File: src/rtl/rackbus_pkg.sv
// Shared types and constants for the SURF->TURFIO rackbus COUT receive path.
// Holds the aligner state encoding and the per-SURF COUT polarity maps.
package rackbus_pkg;

    localparam int RACKBUS_WORD_W = 6;
    localparam logic [RACKBUS_WORD_W-1:0] RACKBUS_TRAIN_PATTERN = 6'b011001;

    localparam int RACKBUS_NUM_SURF = 7;
    // Board-level swaps (COUT_INV) and SURF-side swaps (COUT_REMOTE_INV); XOR gives INV_DATA.
    localparam logic [RACKBUS_NUM_SURF-1:0] COUT_INV        = 7'b0000000;
    localparam logic [RACKBUS_NUM_SURF-1:0] COUT_REMOTE_INV = 7'b0000000;

    typedef enum logic [2:0] {
        IDLE   = 3'd0,
        SETTLE = 3'd1,
        HUNT   = 3'd2,
        VERIFY = 3'd3,
        LOCKED = 3'd4
    } aligner_state_t;

    function automatic logic cout_inv_for(input int surf);
        return COUT_INV[surf] ^ COUT_REMOTE_INV[surf];
    endfunction

endpackage

File: src/rtl/rackbus_cout_aligner_if.sv
// Bus bundle between the COUT deserializer/command decoder and the word aligner.
// There is no handshake: raw_i is valid every clk; data_o is meaningful while data_valid_o is high.
interface rackbus_cout_aligner_if;
    import rackbus_pkg::*;

    logic [RACKBUS_WORD_W-1:0] raw_i;
    logic                      align_req_i;
    logic                      train_i;
    logic [RACKBUS_WORD_W-1:0] data_o;
    logic                      data_valid_o;
    logic                      locked_o;
    logic [2:0]                offset_o;
    logic                      align_fail_o;
    logic [15:0]               err_count_o;
    aligner_state_t            state_o;

    modport master (
        output raw_i, align_req_i, train_i,
        input  data_o, data_valid_o, locked_o, offset_o, align_fail_o, err_count_o, state_o
    );

    modport slave (
        input  raw_i, align_req_i, train_i,
        output data_o, data_valid_o, locked_o, offset_o, align_fail_o, err_count_o, state_o
    );

endinterface

File: src/rtl/rackbus_barrel6.sv
// Registered 12-to-6 window select: polarity-corrected word into cur, cur into prev,
// and a registered window of {prev, cur} at the requested bit offset (2 clk latency).
module rackbus_barrel6
    import rackbus_pkg::*;
#(
    parameter logic INV_DATA = 1'b0
) (
    input  logic                      clk,
    input  logic                      rst,
    input  logic [RACKBUS_WORD_W-1:0] raw_i,
    input  logic [2:0]                offset_i,
    output logic [RACKBUS_WORD_W-1:0] data_o
);

    logic [RACKBUS_WORD_W-1:0]   cur_q, prev_q, data_q;
    logic [RACKBUS_WORD_W-1:0]   window_d;
    logic [2*RACKBUS_WORD_W-1:0] cat;

    assign cat = {prev_q, cur_q};

    // Offset 0 selects cur; higher offsets pull older bits in from prev.
    always_comb begin
        window_d = cat[5:0];
        case (offset_i)
            3'd0:    window_d = cat[5:0];
            3'd1:    window_d = cat[6:1];
            3'd2:    window_d = cat[7:2];
            3'd3:    window_d = cat[8:3];
            3'd4:    window_d = cat[9:4];
            3'd5:    window_d = cat[10:5];
            default: window_d = cat[5:0];
        endcase
    end

    always_ff @(posedge clk) begin
        if (rst) begin
            cur_q  <= '0;
            prev_q <= '0;
            data_q <= '0;
        end else begin
            cur_q  <= raw_i ^ {RACKBUS_WORD_W{INV_DATA}};
            prev_q <= cur_q;
            data_q <= window_d;
        end
    end

    assign data_o = data_q;

endmodule

File: src/rtl/rackbus_cout_aligner.sv
// COUT receive word aligner: hunts for the training word across barrel offsets, locks,
// then passes aligned words. Define RACKBUS_COUT_ERRCNT_EN to build the locked-error counter.
module rackbus_cout_aligner
    import rackbus_pkg::*;
#(
    parameter logic                      INV_DATA      = 1'b0,
    parameter logic [RACKBUS_WORD_W-1:0] TRAIN_PATTERN = RACKBUS_TRAIN_PATTERN,
    parameter int                        LOCK_COUNT    = 16,
    parameter int                        MAX_SWEEPS    = 4
) (
    input  logic                   clk,
    input  logic                   rst,
    rackbus_cout_aligner_if.slave  bus
);

    localparam logic [7:0] LOCK_N  = 8'(LOCK_COUNT);
    localparam logic [3:0] SWEEP_N = 4'(MAX_SWEEPS);

    aligner_state_t            state_q, state_d;
    logic [2:0]                offset_q, offset_d;
    logic [3:0]                sweeps_q, sweeps_d;
    logic [7:0]                matches_q, matches_d;
    logic                      settle_q, settle_d;
    logic                      locked_q, locked_d;
    logic                      fail_q, fail_d;
    logic [RACKBUS_WORD_W-1:0] data_w;
    logic [15:0]               err_w;
    logic                      match;
    logic                      advance;
    logic                      wrap;
    logic                      exhausted;
    logic [2:0]                next_offset;

    rackbus_barrel6 #(.INV_DATA(INV_DATA)) u_barrel (
        .clk      (clk),
        .rst      (rst),
        .raw_i    (bus.raw_i),
        .offset_i (offset_q),
        .data_o   (data_w)
    );

    assign match       = (data_w == TRAIN_PATTERN);
    assign wrap        = (offset_q == 3'd5);
    assign next_offset = wrap ? 3'd0 : offset_q + 3'd1;
    assign exhausted   = wrap && ((sweeps_q + 4'd1) == SWEEP_N);

    always_ff @(posedge clk) begin
        if (rst) begin
            state_q   <= IDLE;
            offset_q  <= '0;
            sweeps_q  <= '0;
            matches_q <= '0;
            settle_q  <= 1'b0;
            locked_q  <= 1'b0;
            fail_q    <= 1'b0;
        end else begin
            state_q   <= state_d;
            offset_q  <= offset_d;
            sweeps_q  <= sweeps_d;
            matches_q <= matches_d;
            settle_q  <= settle_d;
            locked_q  <= locked_d;
            fail_q    <= fail_d;
        end
    end

    always_comb begin
        state_d   = state_q;
        offset_d  = offset_q;
        sweeps_d  = sweeps_q;
        matches_d = matches_q;
        settle_d  = settle_q;
        locked_d  = locked_q;
        fail_d    = fail_q;
        advance   = 1'b0;
        // A restart request overrides whatever the hunt would have done this cycle.
        if (bus.align_req_i) begin
            state_d   = SETTLE;
            offset_d  = '0;
            sweeps_d  = '0;
            matches_d = '0;
            settle_d  = 1'b0;
            locked_d  = 1'b0;
            fail_d    = 1'b0;
        end else begin
            case (state_q)
                IDLE: ;
                SETTLE: begin
                    settle_d = ~settle_q;
                    if (settle_q) state_d = HUNT;
                end
                HUNT: begin
                    if (match) begin
                        state_d   = VERIFY;
                        matches_d = 8'd1;
                    end else begin
                        advance = 1'b1;
                    end
                end
                VERIFY: begin
                    if (match) begin
                        matches_d = matches_q + 8'd1;
                        if ((matches_q + 8'd1) == LOCK_N) begin
                            state_d  = LOCKED;
                            locked_d = 1'b1;
                        end
                    end else begin
                        matches_d = '0;
                        advance   = 1'b1;
                    end
                end
                LOCKED: ;
                default: state_d = IDLE;
            endcase
            // Step to the next offset; the last offset of the last sweep gives up.
            if (advance) begin
                settle_d = 1'b0;
                offset_d = next_offset;
                if (wrap) sweeps_d = sweeps_q + 4'd1;
                if (exhausted) begin
                    fail_d   = 1'b1;
                    offset_d = '0;
                    state_d  = IDLE;
                end else begin
                    state_d = SETTLE;
                end
            end
        end
    end

`ifdef RACKBUS_COUT_ERRCNT_EN
    logic [15:0] err_q, err_d;

    always_comb begin
        err_d = err_q;
        if (bus.align_req_i) begin
            err_d = '0;
        end else if ((state_q == LOCKED) && bus.train_i && !match && (err_q != 16'hFFFF)) begin
            err_d = err_q + 16'd1;
        end
    end

    always_ff @(posedge clk) begin
        if (rst) err_q <= '0;
        else     err_q <= err_d;
    end

    assign err_w = err_q;
`else
    assign err_w = '0;
`endif

    always_comb begin
        bus.data_o       = data_w;
        bus.data_valid_o = locked_q;
        bus.locked_o     = locked_q;
        bus.offset_o     = offset_q;
        bus.align_fail_o = fail_q;
        bus.err_count_o  = err_w;
        bus.state_o      = state_q;
    end

endmodule
File: src/flat_wrapper.sv
// flat-port wrapper written by rule: the top's interface ports become plain ports
module rackbus_cout_aligner_flat import rackbus_pkg::*;
#(
    parameter logic                      INV_DATA      = 1'b0,
    parameter logic [RACKBUS_WORD_W-1:0] TRAIN_PATTERN = RACKBUS_TRAIN_PATTERN,
    parameter int                        LOCK_COUNT    = 16,
    parameter int                        MAX_SWEEPS    = 4
)
  (clk, rst, bus_raw_i, bus_align_req_i, bus_train_i, bus_data_o, bus_data_valid_o, bus_locked_o, bus_offset_o, bus_align_fail_o, bus_err_count_o, bus_state_o);
  rackbus_cout_aligner_if bus_i ();
  input  logic clk;
  input  logic rst;
  input wire logic [$bits(bus_i.raw_i)-1:0] bus_raw_i;
  input wire logic [$bits(bus_i.align_req_i)-1:0] bus_align_req_i;
  input wire logic [$bits(bus_i.train_i)-1:0] bus_train_i;
  output wire logic [$bits(bus_i.data_o)-1:0] bus_data_o;
  output wire logic [$bits(bus_i.data_valid_o)-1:0] bus_data_valid_o;
  output wire logic [$bits(bus_i.locked_o)-1:0] bus_locked_o;
  output wire logic [$bits(bus_i.offset_o)-1:0] bus_offset_o;
  output wire logic [$bits(bus_i.align_fail_o)-1:0] bus_align_fail_o;
  output wire logic [$bits(bus_i.err_count_o)-1:0] bus_err_count_o;
  output wire logic [$bits(bus_i.state_o)-1:0] bus_state_o;
  assign bus_i.raw_i = bus_raw_i;
  assign bus_i.align_req_i = bus_align_req_i;
  assign bus_i.train_i = bus_train_i;
  assign bus_data_o = bus_i.data_o;
  assign bus_data_valid_o = bus_i.data_valid_o;
  assign bus_locked_o = bus_i.locked_o;
  assign bus_offset_o = bus_i.offset_o;
  assign bus_align_fail_o = bus_i.align_fail_o;
  assign bus_err_count_o = bus_i.err_count_o;
  assign bus_state_o = bus_i.state_o;
  rackbus_cout_aligner #(.INV_DATA(INV_DATA), .TRAIN_PATTERN(TRAIN_PATTERN), .LOCK_COUNT(LOCK_COUNT), .MAX_SWEEPS(MAX_SWEEPS)) u_core (.clk(clk), .rst(rst), .bus(bus_i));
endmodule
File: config.mk
export PLATFORM = ihp-sg13g2
export DESIGN_NAME = rackbus_cout_aligner_flat
export DESIGN_NICKNAME = d
export VERILOG_FILES = /design/src/rtl/rackbus_pkg.sv /design/src/rtl/rackbus_cout_aligner_if.sv /design/src/rtl/rackbus_barrel6.sv /design/src/rtl/rackbus_cout_aligner.sv /design/src/flat_wrapper.sv
export SDC_FILE = /design/constraint.sdc
export NUM_CORES = 1
export LEC_CHECK = 0
export ABC_AREA = 0
export CAP_MARGIN = 5
export CORE_MARGIN = 18
export CORE_UTILIZATION = 51
export CTS_BUF_LIST = sg13g2_buf_16
export DETAILED_ROUTE_END_ITERATION = 8
export DONT_BUFFER_PORTS = 1
export PLACE_DENSITY = 0.7
export SETUP_SLACK_MARGIN = 0.4
export SLEW_MARGIN = 20
export SYNTH_ARGS = -nofsm -noshare
export SYNTH_HDL_FRONTEND = slang
export SYNTH_HIERARCHICAL = 1
export SYNTH_SLANG_ARGS = --single-unit
export TNS_END_PERCENT = 30
File: constraint.sdc
create_clock -name clk -period 2.1 [get_ports clk]
set_clock_uncertainty 0.1 [all_clocks]
set_input_delay 0.105 -clock clk [delete_from_list [all_inputs] [get_ports clk]]
set_output_delay 0.105 -clock clk [all_outputs]
set_load 0.01 [all_outputs]
==> results_tabular.tex, run 1 <==
\begin{tabular}{lr}
\hline
Metric & Value \\
\hline
\multicolumn{2}{l}{\textbf{Floorplan}} \\
Tap cell instance count & 0 \\
Rows & 23 \\
Initial Util & 0.528 \\
DIE AREA & between 0.015 and 0.02 mm\^{}2 \\
Horiz. Die Dim & 126 um \\
Number of ports placed on the die boundary & a little over 40 \\
Vert. Die Dim & $\sim$130 um \\
Area inside the core boundary & 0.00776 mm\^{}2 \\
\multicolumn{2}{l}{\textbf{Clocking}} \\
Clock Root Buffer & sg13g2\_buf\_16 \\
Maximum number of buffers from clock root to sink & 2 \\
Count of cells resized by post-cts repair & 0 \\
Htree depth & 3 \\
Clock tree from TritonCTS & done \\
Clock latency at the later pin of the worst-skew pair & 160 ps \\
Number of sinks driven by the clock tree & 38 \\
Number of setup buffers added after CTS & 0 \\
TritonCTS Buffers & 9 \\
Total of hold buffers inserted after clock tree synthesis & 7 \\
Clock Pin Slew Worst Setup and Hold Paths & about 20 ps \\
\multicolumn{2}{l}{\textbf{Power}} \\
Part of the total power dissipated in sequential elements & 0.523 \\
Share of power burned in combinational logic & 0.033 \\
Net Sw Power & between 0.0002 and 0.0003 W \\
Leak pwr & 212 nW \\
Fraction of power spent switching nets & 0.147 \\
PD cells & roughly 400 mW/mm\^{}2 \\
Cell-internal power & 0.00165 W \\
Clock Power Share & 0.445 \\
Worst supply voltage drop on vdd & $\sim$3.2 mV \\
\multicolumn{2}{l}{\textbf{Place}} \\
Final weighted congestion in routability-driven placement & $\sim$0.5 \\
Port bufs & 0 \\
Cell area after placement & roughly 0.0042 mm\^{}2 \\
HPWL Detailed & around 5000 um \\
\multicolumn{2}{l}{\textbf{Yosys}} \\
Mapped Avg Cell Area & 16.0 um\^{}2 \\
Yosys synthesis warning count & 5 \\
Number of synthesized register bits & 38 \\
Post-Syn Area & approximately 0.0041 mm\^{}2 \\
Sequential fraction of the synthesis area & 0.454 \\
Netlist cell types & 35 \\
Number of instances in the synthesized netlist & around 260 \\
\multicolumn{2}{l}{\textbf{STA}} \\
Number of max-fanout violations in the final report & 0 \\
Setup repair after global routing missed its margin & false \\
Pins over their slew limit & 0 \\
Final period util & 0.646 \\
Hold slack final & roughly 12 ps \\
Crit path time final & 1360 ps \\
Final TNS setup & 0 ps \\
Actual transition at the worst max-transition pin & $\sim$400 ps \\
Number of endpoints failing setup at the final stage & 0 \\
Peak clock frequency supported by timing & around 0.74 GHz \\
Headroom to the max-slew limit & 0.839 \\
Endpoints failing hold & 0 \\
\multicolumn{2}{l}{\textbf{Layout}} \\
Area added between synthesis and finish & 16.3\% \\
Post-route standard cell area excluding fillers & about 0.0048 mm\^{}2 \\
Share of final-layout standard cells stronger than drive strength 1 & 0.0453 \\
Antenna Diode Count & 0 \\
Number of nets in the finished design & 319 \\
Filler Cell Count & between 400 and 500 \\
\multicolumn{2}{l}{\textbf{GRT}} \\
Largest net degree at the start of global routing & 19 \\
Number of global-route vias before repair & 1762 \\
Wire length of the first global-routing pass & 10700 um \\
Number of antenna violations at the first check in global routing & 0 \\
GRT Overall Usage & 0.0631 \\
Total overflow reported by the global router & 0 \\
\multicolumn{2}{l}{\textbf{Setup path}} \\
Reg2Reg Setup Slack & 740 ps \\
Critical Setup Path Class & register to register \\
Critical Path Fanout Max & 8 \\
Required time of the critical path & 2040 ps \\
Arrival @ worst endpoint & 1290 ps \\
Type of element launching the critical path & register \\
Endpoint type of the worst setup path & register \\
\multicolumn{2}{l}{\textbf{Detailed routing}} \\
Number of iterations in the first detailed-routing pass & 4 \\
Total via count in the routed design & 1758 \\
Final routed wirelength across all metal layers & a little under 7000 um \\
Starting DRC count in detailed routing & between 60 and 70 \\
Drt drc & 0 \\
Drt via density & $\sim$5.7 \\
Per-cell routed wire length & roughly 22 um \\
Number of routed nets with antenna violations & 0 \\
\multicolumn{2}{l}{\textbf{Job}} \\
Maximum capacitance violations & 0 \\
\multicolumn{2}{l}{\textbf{Outcome}} \\
Result of the run & completed \\
\multicolumn{2}{l}{\textbf{Worst hold path}} \\
Tightest Hold Check Type & input pin to register \\
\hline
\end{tabular}
==> flip-flops by register name, summed over array words and instances, names as in the netlist <==
register                 cells
u_core/bus.align_fail_o      1
u_core/bus.data_valid_o      1
u_core/bus.offset_o          3
u_core/bus.state_o           3
u_core/matches_q             8
u_core/settle_q              1
u_core/sweeps_q              4
u_core/u_barrel/cur_q        6
u_core/u_barrel/data_o       6
u_core/u_barrel/prev_q       5
==> power by group through the flow <==
stage | clock network (W) | logic [W] | registers, W
floorplan | 0 | 0.0000531 | 0.00101
global placement | 0 | 0.0000477 | 0.00102
detailed placement | 0 | 0.0000481 | 0.00102
CTS | 0.000870 | 0.0000596 | 0.00101
global route | 0.000904 | 0.0000716 | 0.00101
finish | 0.000860 | 0.0000630 | 0.00101
==> routing by layer <==
metal | GRT usage | wire length (um) | up-vias
Metal5 | 0 | 0 | -
Metal2 | 0.155 | 3510 | 770
Metal4 | 0 | 65 | 0
Metal1 | - | - | 962
Metal3 | 0.104 | 3240 | 26
==> cell usage in the layout (no fill, tap or decap) <==
cell type             count
sg13g2_a21oi_1           22
sg13g2_mux4_1             1
sg13g2_tielo             16
sg13g2_mux2_2             1
sg13g2_nor3_1            11
sg13g2_or3_2              1
sg13g2_nand4_1            4
sg13g2_a21o_1             4
sg13g2_buf_1             13
sg13g2_or3_1              2
sg13g2_nand2_1           15
sg13g2_nor4_1             6
sg13g2_nor4_2             1
sg13g2_or4_1              1
sg13g2_dfrbpq_1          38
sg13g2_nand3b_1           3
sg13g2_mux2_1            13
sg13g2_o21ai_1           19
sg13g2_buf_16             9
sg13g2_dlygate4sd3_1      7
sg13g2_or2_1              2
sg13g2_a221oi_1           2
sg13g2_tiehi             38
sg13g2_nor2_1            13
sg13g2_and3_1             2
sg13g2_and2_1            10
sg13g2_nand3_1           13
sg13g2_a22oi_1            5
sg13g2_nor2b_1           16
sg13g2_nand2b_1           6
sg13g2_nand2b_2           1
sg13g2_and4_1             2
sg13g2_inv_1             11
sg13g2_nor3_2             1
==> layout make-up <==
class	instances	area [um^2]	area share
Clock buffer	9	408	0.0856
Clock inverter	2	10.9	0.00228
Inverter	9	49.0	0.0103
Multi-Input combinational cell	177	1840	0.385
Sequential cell	38	1860	0.390
Tie cell	54	392	0.0822
Timing Repair Buffer	20	209	0.0438
==> synth_stat cells, drive strengths merged <==
cell type | n | area share
a21o | 4 | 0.012
nand2 | 15 | 0.027
a21oi | 22 | 0.049
nor2 | 13 | 0.023
inv | 9 | 0.012
buf | 29 | 0.080
nand4 | 4 | 0.011
tielo | 1 | 0.0018
nor4 | 7 | 0.021
nand3 | 13 | 0.029
o21ai | 19 | 0.042
a22oi | 5 | 0.013
or3 | 3 | 0.0097
and2 | 10 | 0.022
nand3b | 3 | 0.0093
nand2b | 7 | 0.017
dfrbpq | 38 | 0.45
and4 | 2 | 0.0071
nor2b | 16 | 0.035
and3 | 2 | 0.0062
mux2 | 14 | 0.062
mux4 | 1 | 0.0093
nor3 | 12 | 0.028
a221oi | 2 | 0.0071
or4 | 1 | 0.0035
tiehi | 2 | 0.0035
or2 | 2 | 0.0044
==> through the flow <==
stage	power, W	worst slack (ps)	util	std cells
finish	0.00193	744	0.614	309
floorplan	0.00107	1010	-	307
detailed placement	0.00107	760	0.544	289
global route	0.00199	668	0.614	309
CTS	0.00194	748	0.612	307
global placement	0.00107	753	0.544	289
==> critical path, cell delays in order (launching register included) <==
cell,delay [ps]
sg13g2_dfrbpq_1,250
sg13g2_nand2b_1,230
sg13g2_buf_1,190
sg13g2_or4_1,300
sg13g2_nand3_1,90
sg13g2_a21oi_1,70
==> cell families (layout without fill, tap and decap cells) <==
group,Yosys count,count (layout),share of synthesized area
flip-flops,38,38,0.454
buffers and inverters,38,40,0.0921
AND/OR/NAND/NOR,110,110,0.253
other,3,54,0.00531
AO/OA/AOI/OAI,52,52,0.123
multiplexers,15,15,0.0717
==> final timing paths <==
| check | startpoint | to | cells past startpoint |
|---|---|---|---|
| max | u_core/bus.state_o[2] | u_core/matches_q[3] | 5 |
| min | rst | u_core/bus.state_o[0] | 2 |
| max reg2reg | u_core/bus.state_o[2] | u_core/matches_q[3] | 5 |
| min reg2reg | u_core/u_barrel/cur_q[0] | u_core/u_barrel/prev_q[0] | 1 |
Note: power is estimated with default switching activity, not from simulation.
==> run 2, diff against run 1 <==
--- a/config.mk
+++ b/config.mk
@@ -12,7 +12,7 @@
 export CTS_BUF_LIST = sg13g2_buf_16
 export DETAILED_ROUTE_END_ITERATION = 8
 export DONT_BUFFER_PORTS = 1
-export PLACE_DENSITY = 0.7
+export PLACE_DENSITY = 0.73
 export SETUP_SLACK_MARGIN = 0.4
 export SLEW_MARGIN = 20
 export SYNTH_ARGS = -nofsm -noshare
==> constraint.sdc (replaced) <==
create_clock -name clk -period 1.2 [get_ports clk]
set_clock_uncertainty 0.1 [all_clocks]
set_input_delay 0.06 -clock clk [delete_from_list [all_inputs] [get_ports clk]]
set_output_delay 0.06 -clock clk [all_outputs]
set_load 0.01 [all_outputs]
==> run 2 against run 1 <==
Sequential share of layout area down 3.0 points. Cell count grew 11%. First-iteration DRC count decreased by 15%. Critical endpoint is now u_core/bus.state_o[2]. Largest cell class is now multi-input combinational cells. Largest power group unchanged.
==> results_tabular.tex, run 2 (synthesis gave the netlist of run 1 again) <==
\begin{tabular}{lr}
\hline
Metric & Value \\
\hline
\multicolumn{2}{l}{\textbf{GRT}} \\
Total overflow reported by the global router & 0 \\
GRT Overall Usage & 0.0678 \\
GRT Metal2 Usage & 0.170 \\
Global routing's busiest layer & Metal2 \\
Number of global-route vias before repair & approximately 1900 \\
Wire length of the first global-routing pass & between 10000 and 15000 um \\
Largest net degree at the start of global routing & 20 \\
Metal3 usage & 0.108 \\
Global-route track usage on Metal4 & 0 \\
Number of antenna violations at the first check in global routing & 0 \\
\multicolumn{2}{l}{\textbf{Floorplan}} \\
Rows & 23 \\
Tap cell instance count & 0 \\
DIE AREA & approximately 0.016 mm\^{}2 \\
Horiz. Die Dim & around 130 um \\
Vert. Die Dim & roughly 130 um \\
Area inside the core boundary & 0.00776 mm\^{}2 \\
Number of ports placed on the die boundary & about 40 \\
Initial Util & 0.528 \\
\multicolumn{2}{l}{\textbf{STA}} \\
Number of endpoints failing setup at the final stage & 0 \\
Peak clock frequency supported by timing & a little over 0.9 GHz \\
Actual transition at the worst max-transition pin & 343 ps \\
Pins over their slew limit & 0 \\
Hold slack final & between 50 and 60 ps \\
Setup repair after global routing missed its margin & true \\
Final period util & 0.900 \\
Number of max-fanout violations in the final report & 0 \\
Crit path time final & between 1000 and 1500 ps \\
Endpoints failing hold & 0 \\
Headroom to the max-slew limit & 0.863 \\
Final TNS setup & 0 ps \\
\multicolumn{2}{l}{\textbf{Power}} \\
Leak pwr & between 150 and 200 nW \\
PD cells & 661 mW/mm\^{}2 \\
Worst supply voltage drop on vdd & 4.78 mV \\
Post-layout power & about 0.0034 W \\
\multicolumn{2}{l}{\textbf{Layout}} \\
Max FFs per register & 8 \\
Area added between synthesis and finish & 26.7\% \\
Fin cells & around 340 \\
Number of nets in the finished design & around 350 \\
Leading cell type in the layout, fill and taps excluded & sg13g2\_tiehi \\
Antenna Diode Count & 0 \\
Most frequent cells in the layout & sg13g2\_tiehi, sg13g2\_buf\_1, sg13g2\_dfrbpq\_1, sg13g2\_a21oi\_1, sg13g2\_o21ai\_1 \\
Final cell utilization of the core & 0.669 \\
Register with the highest flop count & u\_core/matches\_q \\
Share of final-layout standard cells stronger than drive strength 1 & 0.128 \\
\multicolumn{2}{l}{\textbf{Clocking}} \\
Clock Root Buffer & sg13g2\_buf\_16 \\
Clock latency at the later pin of the worst-skew pair & 160 ps \\
Clock Pin Slew Worst Setup and Hold Paths & $\sim$20 ps \\
Htree depth & 3 \\
TritonCTS Buffers & 9 \\
Maximum number of buffers from clock root to sink & 2 \\
Number of sinks driven by the clock tree & 38 \\
Clock tree from TritonCTS & done \\
\multicolumn{2}{l}{\textbf{Outcome}} \\
Result of the run & completed \\
\multicolumn{2}{l}{\textbf{Setup path}} \\
Path depth of the worst reg2reg path & 5 \\
Worst flop-to-flop path endpoint & u\_core/bus.state\_o[2] \\
Endpoint type of the worst setup path & register \\
Reg2Reg Setup Slack & roughly 120 ps \\
Critical Setup Path Class & register to register \\
Type of element launching the critical path & register \\
Required time of the critical path & $\sim$1100 ps \\
Arrival @ worst endpoint & between 1000 and 1500 ps \\
Critical Path Fanout Max & 5 \\
Reg2reg start & u\_core/u\_barrel/data\_o[1] \\
\multicolumn{2}{l}{\textbf{Detailed routing}} \\
Drt via density & 5.73 \\
Number of routed nets with antenna violations & 0 \\
Per-cell routed wire length & 21.7 um \\
Total via count in the routed design & $\sim$2000 \\
Starting DRC count in detailed routing & between 50 and 60 \\
Final routed wirelength across all metal layers & $\sim$7500 um \\
Drt drc & 0 \\
Number of iterations in the first detailed-routing pass & 4 \\
\multicolumn{2}{l}{\textbf{Place}} \\
HPWL Detailed & 5330 um \\
Number of cells in the design after placement & slightly above 300 \\
Final weighted congestion in routability-driven placement & 0.498 \\
Port bufs & 0 \\
\multicolumn{2}{l}{\textbf{Worst hold path}} \\
Tightest Hold Check Type & input pin to register \\
Worst Hold Path EP & u\_core/matches\_q[7] \\
Startpoint of the most critical hold path & rst \\
Min-Delay Path Depth & 3 \\
\multicolumn{2}{l}{\textbf{Job}} \\
Maximum capacitance violations & 0 \\
\hline
\end{tabular}
run 2: cell types whose count changed in the layout (fill, tap and decap cells not counted), sizes merged:
cell         before  now
dlygate4sd3       7    9
inv              11   14
buf              22   52
run 2: how the worst max path moves through the flow:
stage                     cells past startpoint                      start               endpoint  slack, ps
after floorplan                               5  u_core/u_barrel/data_o[5]  u_core/bus.state_o[0]        130
after global placement                        5  u_core/u_barrel/data_o[5]    u_core/matches_q[1]         80
after detailed placement                      5  u_core/u_barrel/data_o[5]    u_core/matches_q[1]         40
after CTS                                     5  u_core/u_barrel/data_o[5]    u_core/matches_q[1]         80
after global routing                          5  u_core/u_barrel/data_o[1]  u_core/bus.state_o[2]         50
final                                         5  u_core/u_barrel/data_o[1]  u_core/bus.state_o[2]        120
run 2: routing by layer:
metal   wire length [um]  share of wire
Metal5                 0              0
Metal3              3490           0.47
Metal2              3590           0.48
Metal4               373          0.050
run 2: per-stage QoR:
step	cell area [um^2]	setup WS, ps
floorplan	4510	134
global placement	4420	83.3
detailed placement	4420	43.5
CTS	5060	76.1
global route	5190	54.1
finish	5190	120
run 2: area by class of cell:
cell class,count,area [um^2]
clock buffers,9,408
clock inverters,5,27.2
fillers,379,2570
inverters,9,49.0
multi-input cells,177,1910
flip-flops and latches,38,1870
tie cells,54,392
repair buffers,52,535
run 2: power by group:
group | switching [W] | total, W | internal (W)
Combinational | 0.0000715 | 0.000125 | 0.0000539
Sequential | 0.0000165 | 0.00177 | 0.00175
Clock | 0.000440 | 0.00154 | 0.00110
Total | 0.000528 | 0.00343 | 0.00290
run 2: what timing repair did:
action / in CTS / in global routing
gates cloned: 0 / 0
hold buffers: 9 / 0
endpoints found under the hold margin: 19 / 0
setup endpoints to repair: 28 / 37
pin swaps: 6 / 13
setup buffers: 4 / 8
gates resized for setup: 5 / 12
run 2: worst max-delay path, cell delays in order, from the launching register on:
cell             delay [ps]
sg13g2_dfrbpq_1         170
sg13g2_nand2b_2         160
sg13g2_nor4_2           210
sg13g2_buf_1            120
sg13g2_nand3_1          100
sg13g2_a21oi_1          100
==> run 3, diff against run 2 <==
--- a/config.mk
+++ b/config.mk
@@ -7,12 +7,14 @@
 export LEC_CHECK = 0
 export ABC_AREA = 0
 export CAP_MARGIN = 5
+export CELL_PAD_IN_SITES_DETAIL_PLACEMENT = 1
+export CELL_PAD_IN_SITES_GLOBAL_PLACEMENT = 2
 export CORE_MARGIN = 18
-export CORE_UTILIZATION = 51
+export CORE_UTILIZATION = 37
 export CTS_BUF_LIST = sg13g2_buf_16
 export DETAILED_ROUTE_END_ITERATION = 8
 export DONT_BUFFER_PORTS = 1
-export PLACE_DENSITY = 0.73
+export PLACE_DENSITY = 0.79
 export SETUP_SLACK_MARGIN = 0.4
 export SLEW_MARGIN = 20
 export SYNTH_ARGS = -nofsm -noshare
==> run 3 against run 2 <==
Register-to-register slack is essentially flat. Sequential share of layout area fell by 1.0 points. Power is essentially flat. Non-clock buffer count up 13. Via count decreased by 2.2%. Combinational power increased by 4%. Fmax down 0.43%. Sequential cell count stayed put. Setup slack worse by 4.7 ps. Critical path depth up 1.
==> results_tabular.tex, run 3 (synthesis gave the netlist of run 1 again) <==
\begin{tabular}{lr}
\hline
Metric & Value \\
\hline
\multicolumn{2}{l}{\textbf{Setup path}} \\
Critical Path Fanout Max & 7 \\
Launch point of the critical path & u\_core/u\_barrel/data\_o[1] \\
Worst flop-to-flop path endpoint & u\_core/sweeps\_q[2] \\
Worst-path cell chain & nand2b\_2, buf\_1, nor3\_2, buf\_8, nor4\_2, mux2\_1 \\
Delay of the slowest critical-path stage & 190 ps \\
Arrival @ worst endpoint & 1030 ps \\
Capture point of the critical path & u\_core/sweeps\_q[2] \\
Endpoint type of the worst setup path & register \\
Type of element launching the critical path & register \\
Path depth of the worst reg2reg path & 6 \\
Reg2reg start & u\_core/u\_barrel/data\_o[1] \\
Slowest cell on the critical path & sg13g2\_mux2\_1 \\
Required time of the critical path & 1150 ps \\
Reg2Reg Setup Slack & 120 ps \\
Critical Setup Path Class & register to register \\
\multicolumn{2}{l}{\textbf{Layout}} \\
Max FFs per register & 8 \\
Area added between synthesis and finish & 30.6\% \\
Number of nets in the finished design & about 360 \\
Most frequent cells in the layout & sg13g2\_buf\_1, sg13g2\_tiehi, sg13g2\_dfrbpq\_1, sg13g2\_a21oi\_1, sg13g2\_o21ai\_1 \\
Share of final-layout standard cells stronger than drive strength 1 & 0.151 \\
Register with the highest flop count & u\_core/matches\_q \\
Antenna Diode Count & 0 \\
\multicolumn{2}{l}{\textbf{Detailed routing}} \\
Total via count in the routed design & 1928 \\
Drt drc & 0 \\
Drt via density & approximately 5.4 \\
Per-cell routed wire length & about 23 um \\
Number of routed nets with antenna violations & 0 \\
Starting DRC count in detailed routing & 84 \\
Number of iterations in the first detailed-routing pass & 4 \\
Final routed wirelength across all metal layers & between 8000 and 9000 um \\
\multicolumn{2}{l}{\textbf{Floorplan}} \\
Area inside the core boundary & approximately 0.011 mm\^{}2 \\
Horiz. Die Dim & 141 um \\
Vert. Die Dim & between 100 and 150 um \\
Tap cell instance count & 0 \\
Initial Util & 0.384 \\
DIE AREA & between 0.015 and 0.02 mm\^{}2 \\
Rows & 27 \\
Number of ports placed on the die boundary & about 40 \\
\multicolumn{2}{l}{\textbf{STA}} \\
Number of max-fanout violations in the final report & 0 \\
Peak clock frequency supported by timing & approximately 0.92 GHz \\
Headroom to the max-slew limit & 0.872 \\
Endpoints failing hold & 0 \\
Pins over their slew limit & 0 \\
Number of endpoints failing setup at the final stage & 0 \\
Worst-case setup margin in the final layout & $\sim$120 ps \\
Final period util & 0.904 \\
Actual transition at the worst max-transition pin & approximately 320 ps \\
Final TNS setup & 0 ps \\
Setup repair after global routing missed its margin & true \\
Crit path time final & between 1000 and 1500 ps \\
\multicolumn{2}{l}{\textbf{Power}} \\
Leak pwr & between 300 and 400 nW \\
PD cells & between 600 and 700 mW/mm\^{}2 \\
Worst supply voltage drop on vdd & roughly 5.7 mV \\
\multicolumn{2}{l}{\textbf{Place}} \\
Port bufs & 0 \\
HPWL Detailed & 5860 um \\
Setup slack after placement & between 60 and 70 ps \\
Final weighted congestion in routability-driven placement & 0.498 \\
\multicolumn{2}{l}{\textbf{Clocking}} \\
Clock Pin Slew Worst Setup and Hold Paths & roughly 20 ps \\
Number of sinks driven by the clock tree & 38 \\
Clock tree from TritonCTS & done \\
Htree depth & 3 \\
TritonCTS Buffers & 9 \\
Clock latency at the later pin of the worst-skew pair & roughly 160 ps \\
Maximum number of buffers from clock root to sink & 2 \\
Clock Root Buffer & sg13g2\_buf\_16 \\
\multicolumn{2}{l}{\textbf{GRT}} \\
Number of antenna violations at the first check in global routing & 0 \\
Total overflow reported by the global router & 0 \\
GRT Overall Usage & 0.0571 \\
Wire length of the first global-routing pass & approximately 12000 um \\
Largest net degree at the start of global routing & 20 \\
Number of global-route vias before repair & between 2000 and 2500 \\
\multicolumn{2}{l}{\textbf{Worst hold path}} \\
Tightest Hold Check Type & input pin to register \\
Min-Delay Path Depth & 3 \\
\multicolumn{2}{l}{\textbf{Job}} \\
Maximum capacitance violations & 0 \\
\multicolumn{2}{l}{\textbf{Outcome}} \\
Result of the run & completed \\
\hline
\end{tabular}
==> run 3: final cells by class <==
class,instances,area [um^2]
multi-input cells,177,1920
repair buffers,65,677
inverters,9,49.0
clock buffers,9,408
fillers,729,5330
flip-flops and latches,38,1880
tie cells,54,392
clock inverters,5,27.2
==> run 3: worst min path at each step <==
stage	start	end	slack (ps)
floorplan	bus_raw_i[0]	u_core/u_barrel/cur_q[0]	50
global placement	rst	u_core/u_barrel/prev_q[3]	20
detailed placement	rst	u_core/u_barrel/prev_q[3]	20
CTS	rst	u_core/matches_q[6]	70
global route	rst	u_core/matches_q[7]	70
finish	rst	u_core/matches_q[6]	60
==> run 3: routing by layer <==
metal / up-vias / GRT usage / wire (um)
Metal1: 1060 / - / -
Metal2: 856 / 0.138 / 4460
Metal3: 12 / 0.0951 / 3720
Metal4: 0 / 0 / 21
Metal5: - / 0 / 0
==> run 3: power breakdown <==
part	switching [W]	internal [W]
clock network	0.000433	0.00110
registers	0.0000159	0.00175
logic	0.0000746	0.0000559
total	0.000524	0.00291
==> run 3: metrics by stage <==
step	util	power, W	instances	hold slack (ps)	cell area (um^2)
after floorplan	-	0.00187	307	50.1	4510
after global placement	0.419	0.00187	313	20.3	4480
after detailed placement	0.419	0.00187	313	22.1	4480
after CTS	0.486	0.00345	344	68.9	5190
after global routing	0.501	0.00354	357	67.5	5350
final	0.501	0.00343	357	57.5	5350
==> run 3: what timing repair did <==
item | CTS | global route
gates resized for setup | 15 | 12
hold buffers | 8 | 0
pin swaps | 11 | 10
setup buffers | 9 | 10
endpoints found under the hold margin | 18 | 0
setup endpoints to repair | 30 | 38
==> run 3: critical path, delay by kind of cell (launching register included) <==
kind	cells	cell delay (ps)
DFF	1	170
buffers and inverters	2	180
and+or+nand+nor	3	320
muxes	1	190
